## config.mk

```make
export PLATFORM = asap7
export DESIGN_NAME = square_region_reader_flat
export DESIGN_NICKNAME = d
export VERILOG_FILES = /design/src/rtl/square_region_reader_pkg.sv /design/src/rtl/square_region_reader_if.sv /design/src/rtl/square_scan_counter.sv /design/src/rtl/square_region_reader.sv /design/src/flat_wrapper.sv
export SDC_FILE = /design/constraint.sdc
export NUM_CORES = 1
export LEC_CHECK = 0
export ABC_AREA = 1
export BUFFER_PORTS_ARGS = -buffer_cell BUFx2_ASAP7_75t_R
export CORE_AREA = 2 2 8.5 15.1
export CORNER = TC
export DETAILED_ROUTE_END_ITERATION = 6
export DIE_AREA = 0 0 10.5 17.1
export PLACE_DENSITY = 0.93
export SETUP_SLACK_MARGIN = 30.0
export SLEW_MARGIN = 10
export SYNTH_ARGS = -nofsm -noshare
export SYNTH_HDL_FRONTEND = slang
export SYNTH_SLANG_ARGS = --single-unit
```

## constraint.sdc

```tcl
# times in ps, capacitances in fF
create_clock -name clk -period 387 [get_ports clk]
set_input_delay 19.35 -clock clk [delete_from_list [all_inputs] [get_ports clk]]
set_output_delay 19.35 -clock clk [all_outputs]
set_load 0.5 [all_outputs]
```

## src/rtl/square_region_reader_pkg.sv

```systemverilog
// Shared types and constants for the square region reader and its scan counter.
// Coordinate/colour widths match the frame buffer; the state encoding is shared with the top.
package square_region_reader_pkg;

  localparam int unsigned SCREEN_W = 160;
  localparam int unsigned SCREEN_H = 120;
  localparam int unsigned XW       = 8;
  localparam int unsigned YW       = 7;
  localparam int unsigned CW       = 3;
  localparam int unsigned HITW     = 7;

  typedef logic [XW-1:0]   xcoord_t;
  typedef logic [YW-1:0]   ycoord_t;
  typedef logic [CW-1:0]   colour_t;
  typedef logic [HITW-1:0] hit_count_t;

  typedef enum logic [1:0] {
    StIdle,
    StScan,
    StDrain,
    StDone
  } state_t;

  localparam colour_t BLACK = 3'b000;

endpackage

```

## src/rtl/square_region_reader_if.sv

```systemverilog
// Bundle of the game-FSM handshake, result bus and frame-buffer read port.
// slave is the reader's view; master is the game logic / RAM side.
interface square_region_reader_if;
  import square_region_reader_pkg::*;

  logic       start;
  xcoord_t    X;
  ycoord_t    Y;
  colour_t    bg_colour;
  logic       rd_en;
  xcoord_t    rd_x;
  ycoord_t    rd_y;
  colour_t    rd_colour;
  logic       busy;
  logic       done;
  logic       hit;
  hit_count_t hit_count;
  xcoord_t    first_x;
  ycoord_t    first_y;
  colour_t    first_colour;

  modport slave (
    input  start, X, Y, bg_colour, rd_colour,
    output rd_en, rd_x, rd_y, busy, done, hit, hit_count, first_x, first_y, first_colour
  );

  modport master (
    output start, X, Y, bg_colour, rd_colour,
    input  rd_en, rd_x, rd_y, busy, done, hit, hit_count, first_x, first_y, first_colour
  );

endinterface

```

## src/rtl/square_scan_counter.sv

```systemverilog
// Column-major sweep counter for a 2^SIZE_LOG2 square: high bits step x, low bits step y.
// Shared with the square plotter so both blocks visit pixels in the same order.
module square_scan_counter #(
  parameter int unsigned SIZE_LOG2 = 3
) (
  input  logic                 clk_i,
  input  logic                 rst_ni,
  input  logic                 clear_i,
  input  logic                 step_i,
  output logic [SIZE_LOG2-1:0] x_off_o,
  output logic [SIZE_LOG2-1:0] y_off_o,
  output logic                 last_o
);

  localparam int unsigned CntW = 2 * SIZE_LOG2;

  logic [CntW-1:0] cnt_q, cnt_d;

  always_comb begin
    cnt_d = cnt_q;
    if (clear_i) begin
      cnt_d = '0;
    end else if (step_i) begin
      cnt_d = cnt_q + CntW'(1);
    end
  end

  always_ff @(posedge clk_i or negedge rst_ni) begin
    if (!rst_ni) begin
      cnt_q <= '0;
    end else begin
      cnt_q <= cnt_d;
    end
  end

  assign x_off_o = cnt_q[CntW-1:SIZE_LOG2];
  assign y_off_o = cnt_q[SIZE_LOG2-1:0];
  assign last_o  = &cnt_q;

endmodule

```

## src/rtl/square_region_reader.sv

```systemverilog
// Sweeps a square of the frame buffer and reports non-background pixels (count and first hit).
// Used by the game FSM for collision checks before a square is moved.
module square_region_reader #(
  parameter int unsigned SIZE_LOG2 = 3,
  parameter int unsigned SCREEN_W  = square_region_reader_pkg::SCREEN_W,
  parameter int unsigned SCREEN_H  = square_region_reader_pkg::SCREEN_H,
  parameter int unsigned RD_LAT    = 1
) (
  input logic                   clk,
  input logic                   resetn,
  square_region_reader_if.slave bus
);
  import square_region_reader_pkg::*;

  localparam int unsigned DrW = $clog2(RD_LAT + 1);

  state_t           state_q;
  xcoord_t          x_q;
  ycoord_t          y_q;
  colour_t          bg_q;
  logic [DrW-1:0]   drain_q;
  logic             hit_q;
  hit_count_t       hit_count_q;
  xcoord_t          first_x_q;
  ycoord_t          first_y_q;
  colour_t          first_colour_q;

  logic [SIZE_LOG2-1:0] x_off, y_off;
  logic                 last;
  logic                 scan, accept, on_screen, ret_hit;
  xcoord_t              addr_x;
  ycoord_t              addr_y;

  // Slot tags travel alongside the RAM latency so each return knows its pixel.
  logic [RD_LAT-1:0] pv_q;
  xcoord_t           px_q [RD_LAT];
  ycoord_t           py_q [RD_LAT];

  assign scan   = (state_q == StScan);
  assign accept = (state_q == StIdle) && bus.start;

  square_scan_counter #(
    .SIZE_LOG2 (SIZE_LOG2)
  ) u_counter (
    .clk_i   (clk),
    .rst_ni  (resetn),
    .clear_i (accept),
    .step_i  (scan),
    .x_off_o (x_off),
    .y_off_o (y_off),
    .last_o  (last)
  );

  assign addr_x    = x_q + xcoord_t'(x_off);
  assign addr_y    = y_q + ycoord_t'(y_off);
  assign on_screen = (32'(addr_x) < SCREEN_W) && (32'(addr_y) < SCREEN_H);

  assign bus.rd_en = scan && on_screen;
  assign bus.rd_x  = scan ? addr_x : '0;
  assign bus.rd_y  = scan ? addr_y : '0;

  assign ret_hit = pv_q[RD_LAT-1] && (bus.rd_colour != bg_q);

  always_ff @(posedge clk or negedge resetn) begin
    if (!resetn) begin
      pv_q <= '0;
      for (int i = 0; i < RD_LAT; i++) begin
        px_q[i] <= '0;
        py_q[i] <= '0;
      end
    end else begin
      pv_q[0] <= bus.rd_en;
      px_q[0] <= addr_x;
      py_q[0] <= addr_y;
      for (int i = 1; i < RD_LAT; i++) begin
        pv_q[i] <= pv_q[i-1];
        px_q[i] <= px_q[i-1];
        py_q[i] <= py_q[i-1];
      end
    end
  end

  always_ff @(posedge clk or negedge resetn) begin
    if (!resetn) begin
      state_q        <= StIdle;
      x_q            <= '0;
      y_q            <= '0;
      bg_q           <= BLACK;
      drain_q        <= '0;
      hit_q          <= 1'b0;
      hit_count_q    <= '0;
      first_x_q      <= '0;
      first_y_q      <= '0;
      first_colour_q <= '0;
    end else begin
      if (ret_hit) begin
        hit_count_q <= hit_count_q + HITW'(1);
        hit_q       <= 1'b1;
        if (!hit_q) begin
          first_x_q      <= px_q[RD_LAT-1];
          first_y_q      <= py_q[RD_LAT-1];
          first_colour_q <= bus.rd_colour;
        end
      end
      unique case (state_q)
        StIdle: begin
          if (bus.start) begin
            x_q            <= bus.X;
            y_q            <= bus.Y;
            bg_q           <= bus.bg_colour;
            hit_q          <= 1'b0;
            hit_count_q    <= '0;
            first_x_q      <= '0;
            first_y_q      <= '0;
            first_colour_q <= '0;
            state_q        <= StScan;
          end
        end
        StScan: begin
          if (last) begin
            drain_q <= '0;
            state_q <= StDrain;
          end
        end
        StDrain: begin
          if (drain_q == DrW'(RD_LAT - 1)) begin
            state_q <= StDone;
          end else begin
            drain_q <= drain_q + DrW'(1);
          end
        end
        StDone:  state_q <= StIdle;
        default: state_q <= StIdle;
      endcase
    end
  end

  assign bus.busy         = (state_q == StScan) || (state_q == StDrain);
  assign bus.done         = (state_q == StDone);
  assign bus.hit          = hit_q;
  assign bus.hit_count    = hit_count_q;
  assign bus.first_x      = first_x_q;
  assign bus.first_y      = first_y_q;
  assign bus.first_colour = first_colour_q;

endmodule

```

## src/flat_wrapper.sv

```systemverilog
// flat-port wrapper written by rule: the top's interface ports become plain ports
module square_region_reader_flat import square_region_reader_pkg::*;
#(
  parameter int unsigned SIZE_LOG2 = 3,
  parameter int unsigned SCREEN_W  = square_region_reader_pkg::SCREEN_W,
  parameter int unsigned SCREEN_H  = square_region_reader_pkg::SCREEN_H,
  parameter int unsigned RD_LAT    = 1
)
  (clk, resetn, bus_start, bus_X, bus_Y, bus_bg_colour, bus_rd_colour, bus_rd_en, bus_rd_x, bus_rd_y, bus_busy, bus_done, bus_hit, bus_hit_count, bus_first_x, bus_first_y, bus_first_colour);
  square_region_reader_if bus_i ();
  input logic clk;
  input logic resetn;
  input wire logic [$bits(bus_i.start)-1:0] bus_start;
  input wire logic [$bits(bus_i.X)-1:0] bus_X;
  input wire logic [$bits(bus_i.Y)-1:0] bus_Y;
  input wire logic [$bits(bus_i.bg_colour)-1:0] bus_bg_colour;
  input wire logic [$bits(bus_i.rd_colour)-1:0] bus_rd_colour;
  output wire logic [$bits(bus_i.rd_en)-1:0] bus_rd_en;
  output wire logic [$bits(bus_i.rd_x)-1:0] bus_rd_x;
  output wire logic [$bits(bus_i.rd_y)-1:0] bus_rd_y;
  output wire logic [$bits(bus_i.busy)-1:0] bus_busy;
  output wire logic [$bits(bus_i.done)-1:0] bus_done;
  output wire logic [$bits(bus_i.hit)-1:0] bus_hit;
  output wire logic [$bits(bus_i.hit_count)-1:0] bus_hit_count;
  output wire logic [$bits(bus_i.first_x)-1:0] bus_first_x;
  output wire logic [$bits(bus_i.first_y)-1:0] bus_first_y;
  output wire logic [$bits(bus_i.first_colour)-1:0] bus_first_colour;
  assign bus_i.start = bus_start;
  assign bus_i.X = bus_X;
  assign bus_i.Y = bus_Y;
  assign bus_i.bg_colour = bus_bg_colour;
  assign bus_i.rd_colour = bus_rd_colour;
  assign bus_rd_en = bus_i.rd_en;
  assign bus_rd_x = bus_i.rd_x;
  assign bus_rd_y = bus_i.rd_y;
  assign bus_busy = bus_i.busy;
  assign bus_done = bus_i.done;
  assign bus_hit = bus_i.hit;
  assign bus_hit_count = bus_i.hit_count;
  assign bus_first_x = bus_i.first_x;
  assign bus_first_y = bus_i.first_y;
  assign bus_first_colour = bus_i.first_colour;
  square_region_reader #(.SIZE_LOG2(SIZE_LOG2), .SCREEN_W(SCREEN_W), .SCREEN_H(SCREEN_H), .RD_LAT(RD_LAT)) u_core (.clk(clk), .resetn(resetn), .bus(bus_i));
endmodule
```

==> results.cfg, run 1 <==
[outcome]
status = finished clean

[sta]
min_period_over_period = 0.8915
worst_pin_slew_ps = 126.4
slew-limit-headroom = 0.6049
max_freq_mhz = 2899
final-setup-viol-count = 0
setup_ws_ps = 42.00
drv_slew = 0
fin_skew_ps = 4.041
hold_viol = 0
setup-tns-final_ps = 0
grt_setup_unrepaired = no
fin_crit_ps = 345.0

[detailed_routing]
m4_length_um = 96
routed_wl_um = 1009
firstDrtPassIters = 4
drt-m2-wl_um = 292
vias = 3599
drtIter0Drc = 66
ant_nets = 0
wl_m3_um = 586
wl_per_cell_um = 1.614
remaining_drc_errors = 0
vias_per_cell = 5.758

[worst_setup_path]
critPathMaxFanout = 4
crit_arrival_ps = 326
critPathKind = flop to primary output
end_kind = primary output
start_kind = flop
worstPathRequired_ps = 368

[pwr]
total_power_uw = 1116
power.density_nw_per_um2 = 17020
cellLeakagePower_uw = 0.04237
ir_drop_mv = 3.661

[synthesis]
netlist_area_um2 = 49.94
ys_seq_area_frac = 0.5162
yosys.area_share.simple = 0.1842
async_reset_ff_frac = 1.000
netlist_top_cells_count = 68 x DFFASRHQNx1, 55 x INVx1, 39 x AO21x1, 36 x NOR2x1
synth_compound_area_frac = 0.1796
synth.most_common_cell = DFFASRHQNx1
synth_comb_area_leader = simple AND/OR/NAND/NOR gates
synth_seq_cells = 68
synthTopCellsByArea = DFFASRHQNx1 52%, AO21x1 6.8%, NOR2x1 6.3%
synth_cell_types = 28
syn_inst = 336
syn_area_per_cell_um2 = 0.1486
ys.flop_type = DFFASRHQNx1
yosysWarnings = 1
synth-adder-area-share = 0.008175
synth-xor-area-share = 0.04175
yosysTopAreaCellShare = 0.5162
synth_top_cell_by_area = DFFASRHQNx1

[global_route]
gr-total-overflow = 0
grt_first_pass_wirelength_um = 1657
grt_max_degree = 69
track_usage = 0.07116
grt_pass1_vias = 3535

[placed_design]
gp_congestion = 0.5178
post-place-ws_ps = 61.71
hpwl_um = 749.2
portBuffers = 67

[die]
core-area_um2 = 81.55
fp.dieH_um = 17.10
ioPinCount = 68
die_width_um = 10.50
rows = 47
initial_utilization = 0.6124
die-area_um2 = 179.6

[clocking]
cts_tree = built
path_clk_slew_ps = 22
cts_sinks = 68
h-tree-depth = 3
ctsRootBufferMaster = BUFx4
clockBufferDepth = 2
clk_latency_ps = 62
numCtsBuffers = 9

[hold_path]
hp-class = input port to async pin

[finish]
drive_gt1_frac = 0.3352
syn_to_final_growth_pct = 31.30
final_nets = 552
diodes = 0

[flow_run]
maxCapViolCount = 0
==> cell usage in the layout, fill, tap and decap left out, types with 10 or more instances in the layout <==
master       Yosys  layout
DFFASRHQNx1     68      68
TIEHIx1          1      68
AND3x1          11      11
NAND2x1         23      23
XOR2x2          10      10
NOR2x1          36      36
INVx1           55      54
AOI21x1         23      23
AO21x1          39      39
OAI21x1         10      10
BUFx3            0      10
AND2x2          14      14
BUFx2            8     113
==> where the power goes <==
group	internal [uW]	switching, uW
clock	79.4	72.1
combinational	271	267
sequential	339	86.7
total	689	426
==> logic make-up (layout without fill, tap and decap cells) <==
logic type,after synthesis,count (layout)
flops,68,68
compound gates,87,87
buf+inv,66,194
simple gates,99,99
fa+ha+maj,2,2
xor+xnor,13,13
other cells,1,68
==> state kept, by name (all words and copies together), names as in the netlist <==
signal and cells:
u_core.bus.first_x 8, u_core.bus.first_y 7, u_core.u_counter.cnt_q 6, u_core.bg_q 3
u_core.bus.first_colour 3, u_core.state_q 2, u_core.py_q 7, u_core.x_q 8
u_core.pv_q 1, u_core.bus.hit 1, u_core.y_q 7, u_core.bus.hit_count 7
u_core.px_q 8
==> stage by stage <==
stage / area, um^2 / util / hold slack [ps] / cells
after floorplan: 52.87 / - / -1.813 / 403
after global placement: 59.91 / 0.7347 / 43.90 / 558
after detailed placement: 59.91 / 0.7347 / 44.07 / 558
after CTS: 65.29 / 0.8006 / 4.076 / 622
after global routing: 65.57 / 0.8040 / 3.215 / 625
final: 65.57 / 0.8040 / 6.331 / 625
==> layer usage <==
metal,track usage,share of wire,vias to the layer above
M3,0.1693,0.58,222
M6,0,0,0
M7,0,0,-
M5,0.02280,0.035,0
M2,0.1193,0.29,1953
M1,-,-,1377
M4,0.02978,0.095,47
==> worst max-delay path, stage by stage, from the launching register on <==
cell and delay [ps]:
DFFASRHQNx1 74, NAND2x1 32, NAND2x1 15, OAI21x1 25, NAND2x1 21, XOR2x2 44
OAI21x1 15, AOI21x1 15, BUFx2 22
==> area by class of cell <==
cell class,count,area (um^2)
sequential,68,25.78
multi-input combinational,201,20.66
fill,378,15.98
timing repair buffer,122,9.113
tie,68,2.974
tap,94,2.741
inverter,56,2.479
clock buffer,14,1.648
clock inverter,2,0.1750
==> worst paths after layout <==
check / startpoint / end / slack, ps / cells after the start
worst max-delay path: u_core.x_q[2] / bus_rd_en / 42 / 8
max in group asynchronous: resetn / u_core.y_q[6] / 337 / 4
worst max register to register: u_core.bg_q[2] / u_core.bus.first_colour[1] / 58 / 6
min in group clk: bus_start / u_core.state_q[0] / 7 / 3
worst min register to register: u_core.bus.first_x[6] / u_core.bus.first_x[6] / 57 / 1
worst min-delay path: resetn / u_core.bus.hit_count[5] / 6 / 4
==> timing repair <==
action,4_1_cts,5_1_grt
pin swaps,0,1
endpoints found under the setup margin,2,2
endpoints found under the hold margin,89,0
setup buffers,4,3
gates resized for setup,0,1
hold buffers,44,0
Power figures use the tool's default switching activity.
==> run 2, diff against run 1 <==
--- a/config.mk
+++ b/config.mk
@@ -5,13 +5,13 @@
 export SDC_FILE = /design/constraint.sdc
 export NUM_CORES = 1
 export LEC_CHECK = 0
-export ABC_AREA = 1
+export ABC_AREA = 0
 export BUFFER_PORTS_ARGS = -buffer_cell BUFx2_ASAP7_75t_R
-export CORE_AREA = 2 2 8.5 15.1
+export CORE_AREA = 2 2 8.6 15.3
 export CORNER = TC
 export DETAILED_ROUTE_END_ITERATION = 6
-export DIE_AREA = 0 0 10.5 17.1
-export PLACE_DENSITY = 0.93
+export DIE_AREA = 0 0 10.6 17.3
+export PLACE_DENSITY = 0.92
 export SETUP_SLACK_MARGIN = 30.0
 export SLEW_MARGIN = 10
 export SYNTH_ARGS = -nofsm -noshare
==> results.cfg, run 2 <==
[synthesis]
ys_seq_area_frac = 0.5067
synth_seq_cells = 68
syn_area_per_cell_um2 = 0.1585
ys.flop_type = DFFASRHQNx1
synth_top_cell_by_area = DFFASRHQNx1
yosysWarnings = 1
netlist_top_cells_count = 68 x DFFASRHQNx1, 38 x INVx1, 33 x AO21x1, 27 x AND3x1, 18 x AND2x2
synth_cell_types = 36
syn_inst = 321
synth.most_common_cell = DFFASRHQNx1
netlist_area_um2 = 50.87
yosysTopAreaCellShare = 0.5067
async_reset_ff_frac = 1.000
synthTopCellsByArea = DFFASRHQNx1 51%, AOI211x1 5.8%, AO21x1 5.7%

[hold_path]
hp-class = input port to flop
holdPathEnd = u_core.y_q[4]
worstHoldStart = bus_Y[4]
hold_depth = 4

[sta]
fin_skew_ps = 3.829
drv_slew = 0
setup_ws_ps = 41.27
hold_viol = 0
fin_crit_ps = 345.7
final-setup-viol-count = 0
min_period_over_period = 0.8934
max_freq_mhz = 2892
setup-tns-final_ps = 0
slew-limit-headroom = 0.5163
worst_pin_slew_ps = 154.8
grt_setup_unrepaired = no

[clocking]
clockBufferDepth = 2
cts_resized = 0
path_clk_slew_ps = 22
h-tree-depth = 3
cts_sinks = 68
clk_latency_ps = 62
ctsRootBufferMaster = BUFx4
numCtsBuffers = 9
cts_tree = built

[worst_setup_path]
critPathKind = flop to primary output
r2r-start = u_core.state_q[1]
crit_arrival_ps = 326
end_kind = primary output
critPathMaxFanout = 4
r2r_cells = 5
rr_endpoint = u_core.bg_q[2]
start_kind = flop
cpPeakStageDelay_ps = 71
critPathSlowestCell = DFFASRHQNx1
rrSetupSlack_ps = 102
worstPathRequired_ps = 368
crit_path_cell_trace = OA211x2 -> OR5x1 -> OA21x2 -> AOI221x1 -> BUFx2

[global_route]
gr-total-overflow = 0
grt_first_pass_wirelength_um = 1710
grt_pass1_vias = 3463
track_usage = 0.07203
grt_max_degree = 37

[detailed_routing]
ant_nets = 0
vias = 3590
remaining_drc_errors = 0
wl_per_cell_um = 1.774
vias_per_cell = 6.003
drtIter0Drc = 52
routed_wl_um = 1061
firstDrtPassIters = 3

[die]
die-area_um2 = 183.4
initial_utilization = 0.6007
fp.dieH_um = 17.30
core-area_um2 = 84.68
ioPinCount = 68
die_width_um = 10.60
rows = 48

[pwr]
cellLeakagePower_uw = 0.04235
power.density_nw_per_um2 = 16490
total_power_uw = 1084
ir_drop_mv = 3.574

[finish]
mostFrequentLayoutCells = 108 x BUFx2, 68 x DFFASRHQNx1, 68 x TIEHIx1
final_nets = 523
final_util = 0.7767
seqCellArea_um2 = 25.78
stdcell_area_um2 = 65.77
layout_commonest_cell = BUFx2
syn_to_final_growth_pct = 29.29
drive_gt1_frac = 0.3884
nFillCells = 397
diodes = 0
multiInputGateArea_um2 = 21.86

[flow_run]
maxCapViolCount = 0

[placed_design]
post-place-ws_ps = 90.84
gp_congestion = 0.5539
portBuffers = 67
placed_area_um2 = 60.51
hpwl_um = 798.8

[outcome]
status = finished clean
-- run 2: cell count changes after synthesis, moves of 5 or more --
cell / change
XNOR2x2: +5
AOI211x1: +17
NAND2x1: -16
AOI21x1: -20
NOR2x1: -20
INVx1: -17
OA211x2: +7
AO21x1: -6
BUFx2: +9
AND3x1: +16
-- run 2: power by group --
part           internal [uW]  total (uW)  switching (uW)
Combinational            268         502             234
Sequential               330         426            95.9
Clock                   85.1         157            71.7
-- run 2: cells by family (layout without fill, tap and decap cells) --
group                    Yosys count  after routing  share of synthesized area
other                              1             68                  0.0008598
AO/OA/AOI/OAI                     82             82                     0.1969
flip-flops                        68             68                     0.5067
buffers and inverters             58            172                    0.06277
XOR/XNOR                          20             20                    0.06392
adder cells (fa/ha/maj)            2              2                   0.008025
AND/OR/NAND/NOR                   90             90                     0.1608
-- run 2: metal layers --
metal | vias up | global-route usage | routed length, um
M4 | 53 | 0.02147 | 88
M7 | - | 0 | 0
M1 | 1351 | - | -
M6 | 0 | 0 | 0
M5 | 0 | 0.02580 | 50
M3 | 236 | 0.1723 | 614
M2 | 1950 | 0.1257 | 307
-- run 2: final cells by class --
cell class / instances / share of cell area
Sequential cell: 68 / 0.3919
Clock inverter: 2 / 0.002438
Tie cell: 68 / 0.04522
Tap cell: 96 / 0.04256
Clock buffer: 14 / 0.02660
Inverter: 39 / 0.02616
Multi-Input combinational cell: 194 / 0.3323
Timing Repair Buffer: 117 / 0.1328
-- run 2: how the worst max path moves through the flow --
stage / start / to / slack, ps / depth (start not counted)
2_1_floorplan: u_core.u_counter.cnt_q[4] / bus_rd_x[6] / 120 / 4
4_1_cts: u_core.x_q[2] / bus_rd_en / 39 / 5
5_1_grt: u_core.u_counter.cnt_q[4] / bus_rd_en / 33 / 5
3_5_place_dp: u_core.u_counter.cnt_q[4] / bus_rd_en / 91 / 5
3_3_place_gp: u_core.u_counter.cnt_q[4] / bus_rd_en / 96 / 5
6_report: u_core.u_counter.cnt_q[4] / bus_rd_en / 41 / 5
-- run 2: stage by stage --
stage,std cells,hold slack (ps)
6_report,598,8.721
5_1_grt,598,6.680
4_1_cts,597,7.313
3_5_place_dp,537,44.48
3_3_place_gp,537,44.08
2_1_floorplan,388,-1.813
-- run 2: worst max-delay path: cells and delay by family, from the launching register on --
kind / cells / cell delay [ps]
DFF: 1 / 71
AOI/OAI and AO/OA: 3 / 103
and+or+nand+nor: 1 / 63
buffers and inverters: 1 / 28
-- run 2: timing repair --
action | 4_1_cts | 5_1_grt
setup buffers | 4 | 1
endpoints found under the hold margin | 54 | 0
setup endpoints to repair | 3 | 1
hold buffers | 40 | 0
==> run 3, diff against run 2 <==
--- a/config.mk
+++ b/config.mk
@@ -7,11 +7,11 @@
 export LEC_CHECK = 0
 export ABC_AREA = 0
 export BUFFER_PORTS_ARGS = -buffer_cell BUFx2_ASAP7_75t_R
-export CORE_AREA = 2 2 8.6 15.3
+export CORE_AREA = 1 1 7.6 14.3
 export CORNER = TC
 export DETAILED_ROUTE_END_ITERATION = 6
-export DIE_AREA = 0 0 10.6 17.3
-export PLACE_DENSITY = 0.92
+export DIE_AREA = 0 0 8.6 15.3
+export PLACE_DENSITY = 0.81
 export SETUP_SLACK_MARGIN = 30.0
 export SLEW_MARGIN = 10
 export SYNTH_ARGS = -nofsm -noshare
==> results.cfg, run 3 (synthesis results as in run 2) <==
[placed_design]
portBuffers = 67
gp_congestion = 0.5536
hpwl_um = 739.8
place_inst = 535
placed_area_um2 = 60.27

[finish]
stdcell_area_um2 = 65.29
mostFrequentLayoutCells = 104 x BUFx2, 68 x DFFASRHQNx1, 68 x TIEHIx1
fin_cells = 591
drive_gt1_frac = 0.3798
layout_commonest_cell = BUFx2
final_nets = 517
diodes = 0
syn_to_final_growth_pct = 28.35
final_util = 0.7710

[worst_setup_path]
r2r-start = u_core.bg_q[1]
critPathMaxFanout = 4
r2r_cells = 4
critPathSlowestCell = DFFASRHQNx1
start_kind = flop
crit_arrival_ps = 333
rr_endpoint = u_core.bus.first_colour[0]
crit_path_cell_trace = OA211x2 -> OR5x1 -> OA21x2 -> AOI221x1 -> BUFx2
end_kind = primary output
cp_num_cells = 5
cpPeakStageDelay_ps = 77
rrSetupSlack_ps = 82
worstPathRequired_ps = 368
crit_family = compound AO/OA/AOI/OAI gates
critPathKind = flop to primary output
path_buf_inv = 1

[sta]
final-setup-viol-count = 0
setup-tns-final_ps = 0
min_period_over_period = 0.9109
hold_viol = 2
drv_slew = 0
grt_setup_unrepaired = yes
fin_skew_ps = 3.481
worst_pin_slew_ps = 148.3
slew-limit-headroom = 0.5365
max_freq_mhz = 2837
finalHoldWorstSlack_ps = -1.306
fin_crit_ps = 352.5

[outcome]
status = finished, violations left
violations = hold timing

[detailed_routing]
wl_per_cell_um = 1.677
remaining_drc_errors = 0
vias_per_cell = 6.032
firstDrtPassIters = 4
routed_wl_um = 991
ant_nets = 0
drtIter0Drc = 55
vias = 3565

[die]
rows = 48
core-area_um2 = 84.68
die_width_um = 8.600
die-area_um2 = 131.6
initial_utilization = 0.6007
fp.dieH_um = 15.30
ioPinCount = 68

[pwr]
cellLeakagePower_uw = 0.04185
total_power_uw = 1081
power.density_nw_per_um2 = 16560
ir_drop_mv = 3.813

[global_route]
gr-total-overflow = 0
grt_first_pass_wirelength_um = 1601
grt_max_degree = 37
grt_pass1_vias = 3480
track_usage = 0.09545

[clocking]
h-tree-depth = 3
numCtsBuffers = 9
clockBufferDepth = 2
cts_tree = built
cts_sinks = 68
path_clk_slew_ps = 21
ctsRootBufferMaster = BUFx4
clk_latency_ps = 61

[flow_run]
maxCapViolCount = 0

[hold_path]
hp-class = input port to async pin
-- run 3: cell count changes in the layout (fill, tap and decap cells not counted) --
cell / previous run / this run
BUFx10: 2 / 1
BUFx3: 9 / 7
INVx3: 1 / 0
INVx4: 1 / 0
BUFx8: 2 / 4
BUFx2: 108 / 104
-- run 3: repair_timing --
action	4_1_cts	5_1_grt
setup endpoints to repair	3	3
setup buffers	4	0
endpoints found under the hold margin	54	0
pin swaps	1	1
gates resized for setup	0	2
hold buffers	37	0
-- run 3: power by group --
part | switching, uW | leakage (uW) | internal, uW
sequential | 98.2 | 0.0113 | 330
combinational | 231 | 0.0281 | 265
clock | 67.7 | 0.00240 | 89.2
total | 397 | 0.0419 | 684
-- run 3: layer usage --
layer	GRT usage	wire length, um	up-vias
M1	-	-	1336
M4	0.02917	82	51
M6	0	0	0
M2	0.1589	274	1958
M7	0	0	-
M5	0.03626	43	0
M3	0.2352	591	220
-- run 3: final cells by class --
cell class | count | area, um^2
Fill cell | 427 | 19.39
Inverter | 39 | 1.720
Sequential cell | 68 | 25.78
Clock buffer | 15 | 1.895
Multi-Input combinational cell | 194 | 21.86
Tap cell | 96 | 2.799
Tie cell | 68 | 2.974
Timing Repair Buffer | 111 | 8.267
-- run 3: worst max-delay path by stage --
stage                              start  slack (ps)                    endpoint
3_5_place_dp              u_core.bg_q[1]          85  u_core.bus.first_colour[0]
6_report                   u_core.x_q[1]          34                   bus_rd_en
2_1_floorplan  u_core.u_counter.cnt_q[4]         120                 bus_rd_x[6]
5_1_grt                    u_core.x_q[1]          24                   bus_rd_en
3_3_place_gp              u_core.bg_q[1]          91  u_core.bus.first_colour[2]
4_1_cts                    u_core.x_q[1]          34                   bus_rd_en
-- run 3: metrics by stage --
step                      worst slack, ps  hold slack [ps]
after floorplan                     120.3           -1.813
after global placement              90.97            43.99
after detailed placement            85.29            44.30
after CTS                           33.52            2.445
after global routing                24.04           0.3491
final                               34.48           -1.306
-- run 3: worst register-to-register path: cells and delay by family, from the launching register on --
kind	cells	stage delay, ps
and+or+nand+nor	1	75
DFF	1	76
xor gates and xnor gates	1	31
AOI/OAI and AO/OA	2	105
